**config.mk**
```make
export PLATFORM = ihp-sg13g2
export DESIGN_NAME = uart_pixel_framer_flat
export DESIGN_NICKNAME = d
export VERILOG_FILES = /design/src/rtl/uart_pixel_framer_if.sv /design/src/rtl/uart_pixel_framer.sv /design/src/flat_wrapper.sv
export SDC_FILE = /design/constraint.sdc
export NUM_CORES = 1
export LEC_CHECK = 0
export ABC_AREA = 1
export BUFFER_PORTS_ARGS = -buffer_cell sg13g2_buf_2
export CORE_MARGIN = 24
export CORE_UTILIZATION = 61
export DETAILED_ROUTE_END_ITERATION = 10
export HOLD_SLACK_MARGIN = 0.02
export PLACE_DENSITY = 0.93
export SLEW_MARGIN = 30
export SYNTH_ARGS = -nofsm -noshare
export SYNTH_HDL_FRONTEND = slang
export SYNTH_SLANG_ARGS = --single-unit
```
**constraint.sdc**
```tcl
create_clock -name clk -period 1.55 [get_ports clk]
set_input_delay 0.3875 -clock clk [delete_from_list [all_inputs] [get_ports clk]]
set_output_delay 0.3875 -clock clk [all_outputs]
set_load 0.01 [all_outputs]
```
**src/rtl/uart_pixel_framer_if.sv**
```systemverilog
// rtl/uart_pixel_framer_if.sv - byte input and pixel output bundle for uart_pixel_framer
interface uart_pixel_framer_if #(
    parameter int CHANNELS = 1
);
    logic [7:0]            rx_data;
    logic                  rx_valid;
    logic [8*CHANNELS-1:0] pix_data;
    logic                  pix_valid;
    logic                  pix_ready;
    logic                  pix_sof;
    logic                  pix_eol;
    logic                  pix_eof;

    modport master (
        output rx_data, rx_valid, pix_ready,
        input  pix_data, pix_valid, pix_sof, pix_eol, pix_eof
    );

    modport slave (
        input  rx_data, rx_valid, pix_ready,
        output pix_data, pix_valid, pix_sof, pix_eol, pix_eof
    );
endinterface

```
**src/rtl/uart_pixel_framer.sv**
```systemverilog
// rtl/uart_pixel_framer.sv - sync-hunting byte-to-pixel framer with geometry tags and pixel FIFO
module uart_pixel_framer #(
    parameter int         WIDTH      = 512,
    parameter int         HEIGHT     = 512,
    parameter int         CHANNELS   = 1,
    parameter int         FIFO_DEPTH = 16,
    parameter int         TIMEOUT    = 50000,
    parameter logic [7:0] SYNC0      = 8'hA5,
    parameter logic [7:0] SYNC1      = 8'h5A
) (
    input  logic                clk,
    input  logic                rst,
    uart_pixel_framer_if.slave  bus,
    output logic                busy,
    output logic                err_overrun,
    output logic                err_timeout,
    input  logic                err_clr
);
    localparam int PW = 8 * CHANNELS;
    localparam int EW = PW + 3;
    localparam int XW = (WIDTH > 1) ? $clog2(WIDTH) : 1;
    localparam int YW = (HEIGHT > 1) ? $clog2(HEIGHT) : 1;
    localparam int BW = (CHANNELS > 1) ? $clog2(CHANNELS) : 1;
    localparam int AW = $clog2(FIFO_DEPTH);
    localparam int IW = $clog2(TIMEOUT + 1);

    localparam logic [XW-1:0] X_LAST   = XW'(WIDTH - 1);
    localparam logic [YW-1:0] Y_LAST   = YW'(HEIGHT - 1);
    localparam logic [BW-1:0] B_LAST   = BW'(CHANNELS - 1);
    localparam logic [IW-1:0] I_LAST   = IW'(TIMEOUT - 1);
    localparam logic [AW:0]   FULL_CNT = (AW + 1)'(FIFO_DEPTH);

    typedef enum logic [1:0] {
        HUNT0   = 2'd0,
        HUNT1   = 2'd1,
        PAYLOAD = 2'd2
    } state_t;

    state_t        r_state;
    logic [XW-1:0] r_x;
    logic [YW-1:0] r_y;
    logic [BW-1:0] r_bidx;
    logic [PW-1:0] r_pack;
    logic [IW-1:0] r_idle;
    logic          r_overrun;
    logic          r_timeout;

    logic [EW-1:0] r_mem [FIFO_DEPTH];
    logic [AW-1:0] r_wptr;
    logic [AW-1:0] r_rptr;
    logic [AW:0]   r_count;

    logic [PW-1:0] w_pixel;
    logic [EW-1:0] w_head;
    logic          w_complete;
    logic          w_sof;
    logic          w_eol;
    logic          w_eof;
    logic          w_empty;
    logic          w_full;
    logic          w_pop;
    logic          w_push;
    logic          w_drop;
    logic          w_abort;

    // The completing byte goes straight into the pushed word, so a pixel is visible one cycle later.
    always_comb begin
        w_pixel = r_pack;
        for (int l = 0; l < CHANNELS; l++) begin
            if (r_bidx == BW'(l)) begin
                w_pixel[8*l +: 8] = bus.rx_data;
            end
        end
    end

    assign w_complete = bus.rx_valid && (r_state == PAYLOAD) && (r_bidx == B_LAST);
    assign w_sof      = (r_x == '0) && (r_y == '0);
    assign w_eol      = (r_x == X_LAST);
    assign w_eof      = w_eol && (r_y == Y_LAST);

    assign w_empty = (r_count == '0);
    assign w_full  = (r_count == FULL_CNT);
    assign w_pop   = !w_empty && bus.pix_ready;
    assign w_push  = w_complete && (!w_full || w_pop);
    assign w_drop  = w_complete && w_full && !w_pop;
    assign w_abort = !bus.rx_valid && (r_state != HUNT0) && (r_idle == I_LAST);

    always_ff @(posedge clk) begin
        if (rst) begin
            r_state <= HUNT0;
            r_x     <= '0;
            r_y     <= '0;
            r_bidx  <= '0;
            r_pack  <= '0;
            r_idle  <= '0;
        end else begin
            if (bus.rx_valid || (r_state == HUNT0) || w_abort) begin
                r_idle <= '0;
            end else begin
                r_idle <= r_idle + 1'b1;
            end

            case (r_state)
                HUNT0: begin
                    if (bus.rx_valid && (bus.rx_data == SYNC0)) begin
                        r_state <= HUNT1;
                    end
                end
                HUNT1: begin
                    if (bus.rx_valid) begin
                        if (bus.rx_data == SYNC1) begin
                            r_state <= PAYLOAD;
                            r_x     <= '0;
                            r_y     <= '0;
                            r_bidx  <= '0;
                        end else if (bus.rx_data != SYNC0) begin
                            r_state <= HUNT0;
                        end
                    end else if (w_abort) begin
                        r_state <= HUNT0;
                    end
                end
                PAYLOAD: begin
                    if (bus.rx_valid) begin
                        r_pack <= w_pixel;
                        if (r_bidx == B_LAST) begin
                            // Geometry advances even for a dropped pixel so later tags stay aligned.
                            r_bidx <= '0;
                            if (w_eol) begin
                                r_x <= '0;
                                r_y <= r_y + 1'b1;
                                if (w_eof) begin
                                    r_state <= HUNT0;
                                end
                            end else begin
                                r_x <= r_x + 1'b1;
                            end
                        end else begin
                            r_bidx <= r_bidx + 1'b1;
                        end
                    end else if (w_abort) begin
                        r_state <= HUNT0;
                        r_bidx  <= '0;
                    end
                end
                default: begin
                    r_state <= HUNT0;
                end
            endcase
        end
    end

    always_ff @(posedge clk) begin
        if (w_push) begin
            r_mem[r_wptr] <= {w_eof, w_eol, w_sof, w_pixel};
        end
    end

    always_ff @(posedge clk) begin
        if (rst) begin
            r_wptr  <= '0;
            r_rptr  <= '0;
            r_count <= '0;
        end else begin
            if (w_push) begin
                r_wptr <= r_wptr + 1'b1;
            end
            if (w_pop) begin
                r_rptr <= r_rptr + 1'b1;
            end
            case ({w_push, w_pop})
                2'b10:   r_count <= r_count + 1'b1;
                2'b01:   r_count <= r_count - 1'b1;
                default: r_count <= r_count;
            endcase
        end
    end

    // A new error event outranks a clear arriving in the same cycle.
    always_ff @(posedge clk) begin
        if (rst) begin
            r_overrun <= 1'b0;
            r_timeout <= 1'b0;
        end else begin
            if (w_drop) begin
                r_overrun <= 1'b1;
            end else if (err_clr) begin
                r_overrun <= 1'b0;
            end
            if (w_abort) begin
                r_timeout <= 1'b1;
            end else if (err_clr) begin
                r_timeout <= 1'b0;
            end
        end
    end

    assign w_head = r_mem[r_rptr];

    assign bus.pix_valid = !w_empty;
    assign bus.pix_data  = w_empty ? '0 : w_head[PW-1:0];
    assign bus.pix_sof   = !w_empty && w_head[PW];
    assign bus.pix_eol   = !w_empty && w_head[PW+1];
    assign bus.pix_eof   = !w_empty && w_head[PW+2];

    assign busy        = (r_state != HUNT0) || !w_empty;
    assign err_overrun = r_overrun;
    assign err_timeout = r_timeout;
endmodule

```
**src/flat_wrapper.sv**
```systemverilog
// flat-port wrapper written by rule: the top's interface ports become plain ports
module uart_pixel_framer_flat 
#(
    parameter int         WIDTH      = 512,
    parameter int         HEIGHT     = 512,
    parameter int         CHANNELS   = 1,
    parameter int         FIFO_DEPTH = 16,
    parameter int         TIMEOUT    = 50000,
    parameter logic [7:0] SYNC0      = 8'hA5,
    parameter logic [7:0] SYNC1      = 8'h5A
)
  (clk, rst, busy, err_overrun, err_timeout, err_clr, bus_rx_data, bus_rx_valid, bus_pix_ready, bus_pix_data, bus_pix_valid, bus_pix_sof, bus_pix_eol, bus_pix_eof);
  uart_pixel_framer_if #(.CHANNELS(CHANNELS)) bus_i ();
  input  logic clk;
  input  logic rst;
  output logic busy;
  output logic err_overrun;
  output logic err_timeout;
  input  logic err_clr;
  input wire logic [$bits(bus_i.rx_data)-1:0] bus_rx_data;
  input wire logic [$bits(bus_i.rx_valid)-1:0] bus_rx_valid;
  input wire logic [$bits(bus_i.pix_ready)-1:0] bus_pix_ready;
  output wire logic [$bits(bus_i.pix_data)-1:0] bus_pix_data;
  output wire logic [$bits(bus_i.pix_valid)-1:0] bus_pix_valid;
  output wire logic [$bits(bus_i.pix_sof)-1:0] bus_pix_sof;
  output wire logic [$bits(bus_i.pix_eol)-1:0] bus_pix_eol;
  output wire logic [$bits(bus_i.pix_eof)-1:0] bus_pix_eof;
  assign bus_i.rx_data = bus_rx_data;
  assign bus_i.rx_valid = bus_rx_valid;
  assign bus_i.pix_ready = bus_pix_ready;
  assign bus_pix_data = bus_i.pix_data;
  assign bus_pix_valid = bus_i.pix_valid;
  assign bus_pix_sof = bus_i.pix_sof;
  assign bus_pix_eol = bus_i.pix_eol;
  assign bus_pix_eof = bus_i.pix_eof;
  uart_pixel_framer #(.WIDTH(WIDTH), .HEIGHT(HEIGHT), .CHANNELS(CHANNELS), .FIFO_DEPTH(FIFO_DEPTH), .TIMEOUT(TIMEOUT), .SYNC0(SYNC0), .SYNC1(SYNC1)) u_core (.clk(clk), .rst(rst), .bus(bus_i), .busy(busy), .err_overrun(err_overrun), .err_timeout(err_timeout), .err_clr(err_clr));
endmodule
```
==> impl_metrics.py <==
metrics = {
    "place": {
        "hpwl_mm": 31.5,
        "io_buffer_count": 27,
        "dp.cells": 1665,
        "gp_congestion": 0.477,
    },
    "drt": {
        "drc": 0,
        "drt_iter0_markers": 1454,
        "routed_wirelength_mm": 58.6,
        "dr_total_vias": 12300,
        "ant_nets": 0,
        "route.metal3.wl_mm": 20.2,
        "avgViaCountPerCell": 7.02,
        "wl_metal4_mm": 12.0,
        "metal2_length_mm": 26.0,
        "wire_per_inst_um": 33.6,
        "first_pass_iters": 5,
    },
    "clock_tree": {
        "clk_latency_ps": 300,
        "clkTransAtPathRegs_ps": 30,
        "cts_buffers": 38,
        "cts_tree": "done",
        "cts_max_level": 3,
        "ctsHoldBuffers": 0,
        "clockBufferDepth": 3,
        "cts.sinks": 231,
        "root_buffer": "buf_8",
    },
    "worst_setup_path": {
        "cp-end-kind": "output pin",
        "cp.required_ps": 1160,
        "worst-setup-path-type": "reg -> out",
        "slowest_delay_ps": 240,
        "worstPathCellList": "inv_4 > buf_16 > buf_8 > buf_8 > o21ai_1 > a21oi_1 > o21ai_1 > nand3_1 > a21oi_2 > buf_2",
        "slowest_stage": "dfrbpq_2",
        "arrival_ps": 1510,
        "r2r_start": "u_core.r_y[0]",
        "cp_top_family": "compound AO/OA/AOI/OAI gates",
        "start_kind": "flip-flop",
        "cp_max_fo": 8,
        "critPathBufInv": 5,
    },
    "sta": {
        "final-setup-viol-count": 15,
        "setup-tns-final_ps": -3450,
        "max_freq_mhz": 528,
        "hold_ws_ps": 262,
        "slew_headroom_pct": 84.3,
        "period_minus_slack_ps": 1890,
        "hold_violations": 0,
        "min_period_over_period_pct": 122,
        "fin_ws_ps": -344,
        "tightest_slew_ps": 394,
        "final.setup_skew_ps": 12.6,
        "drv_fanout": 0,
        "rsz0062_at_grt": "yes",
        "slew_violations": 0,
    },
    "outcome": {
        "failed_checks": "setup timing",
        "status": "finished, violations left",
    },
    "hold_path": {
        "hp-start": "rst",
        "hold_class": "in -> reg",
    },
    "finish": {
        "area.growth.synth_to_final_pct": 27.7,
        "fin_util_pct": 80.2,
        "drive_gt1_share_pct": 14.4,
        "antennaDiodeCount": 0,
        "fill_cells": 973,
        "stdcell_count": 1745,
        "finalNetCount": 1756,
    },
    "yosys": {
        "seq_area_frac_synth_pct": 55.5,
        "syn_area_per_cell_sq_um": 15.6,
        "ys_ff_latch": 231,
        "synth_ff_type": "dfrbpq_1",
        "yosysTopAreaCell": "dfrbpq_1",
        "synth.top_cell.area_share_pct": 55.5,
        "syn_inst": 1307,
        "synth_common_cells": "o21ai_1 (259), dfrbpq_1 (231), nand2_1 (202)",
        "synth_cell_types": 31,
        "netlist_area_sq_um": 20400,
        "yosysWarnings": 1,
        "synthTopCellsByArea": "dfrbpq_1 (55%), o21ai_1 (12%), nand2_1 (7.2%)",
        "synth.most_common_cell": "o21ai_1",
    },
    "global_routing": {
        "grt_pass1_wl_mm": 77.2,
        "grt_antenna_before_repair": 0,
        "grt_overflow": 0,
        "grt_start_max_net_pins": 9,
        "grt_pass1_vias": 10800,
        "grtUsageTotal_pct": 12.3,
    },
    "floorplan": {
        "initial_core_util_pct": 62.8,
        "io_pins": 28,
        "dieArea_sq_um": 53300,
        "coreArea_sq_um": 32500,
        "die-width_um": 231,
        "fp.dieH_um": 231,
        "row_count": 47,
        "tap-cell-count": 0,
    },
    "power": {
        "leakage_nw": 647,
        "total_power_mw": 15.8,
        "powerDensity_nw_per_um2": 606,
        "irDropWorstVdd_mv": 13.8,
    },
    "run": {
        "max_cap_violations": 0,
    },
}
-- per-stage QoR --
| step | area (sq um) | setup slack (ps) |
|---|---|---|
| 5_1_grt | 26100 | -459 |
| 3_3_place_gp | 23400 | 17.7 |
| 6_report | 26100 | -344 |
| 2_1_floorplan | 22100 | 146 |
| 3_5_place_dp | 23400 | -15.6 |
| 4_1_cts | 25400 | -250 |
-- registers in the layout (all words and copies together), names as in the netlist, 2 cells and up, named ones only --
signal,flops
u_core.r_mem,176
u_core.r_idle,16
u_core.r_x,9
u_core.r_y,9
u_core.r_count,5
u_core.r_rptr,4
u_core.r_wptr,4
u_core.r_state,2
-- report_power, final --
part | internal, mW | switching (mW)
Sequential | 8.14 | 0.0673
Combinational | 0.808 | 1.47
Clock | 3.42 | 1.90
Total | 12.4 | 3.43
-- per-layer routing --
metal | part of all wire, % | GRT usage [%] | vias up
Metal1 | - | - | 5182
Metal5 | 0.84 | 0 | -
Metal3 | 34 | 15.8 | 1452
Metal2 | 44 | 32.3 | 5546
Metal4 | 20 | 3.35 | 70
-- worst paths after layout --
kind / slack (ps) / cells after the start / end
worst max register to register: -30 / 12 / u_core.r_mem[9][10]
worst min-delay path: 260 / 2 / u_core.err_overrun
worst max-delay path: -340 / 10 / bus_pix_data[7]
worst min register to register: 290 / 1 / u_core.r_idle[0]
-- final cells by class --
cell class	instances	area (sq um)	share of cell area, %
tie cells	231	1680	6.43
clock inverters	1	5.44	0.0209
inverters	128	711	2.73
repair buffers	260	2900	11.1
multi-input cells	853	7760	29.8
flip-flops and latches	231	11300	43.5
clock buffers	41	1660	6.39
-- placed cells by master (no fill, tap or decap), types with 3 or more instances in the layout --
cell type    n
a21oi_1    137
buf_16      41
and3_1       4
nor2_1      47
buf_2       72
dfrbpq_1   223
dfrbpq_2     8
inv_1      123
a21oi_2     15
nand4_1      3
buf_4       34
buf_1      127
tiehi      231
nor3_2       7
nor4_1       7
o21ai_1    259
nand3_1     48
nand2_2     20
a21o_1      29
nor2b_2      8
nor3_1      35
nor2_2      11
nand2b_1     6
nand2_1    195
mux2_1       8
inv_2        5
nor2b_1      7
buf_8       27
-- cell families after synthesis --
family	after synthesis	synth area share, %
buffers and inverters	222	7.11
xor gates and xnor gates	2	0.142
muxes	8	0.711
other	1	0.0356
and+or+nand+nor	403	16.4
DFF	231	55.5
AOI/OAI and AO/OA	440	20.1
-- repair_timing --
item                       CTS  global route
resized for setup           57            62
hold endpoints to repair     0             0
pin swaps                   26            37
setup endpoints to repair   26            92
setup buffers                3            36
Note: power is estimated with default switching activity, not from simulation.
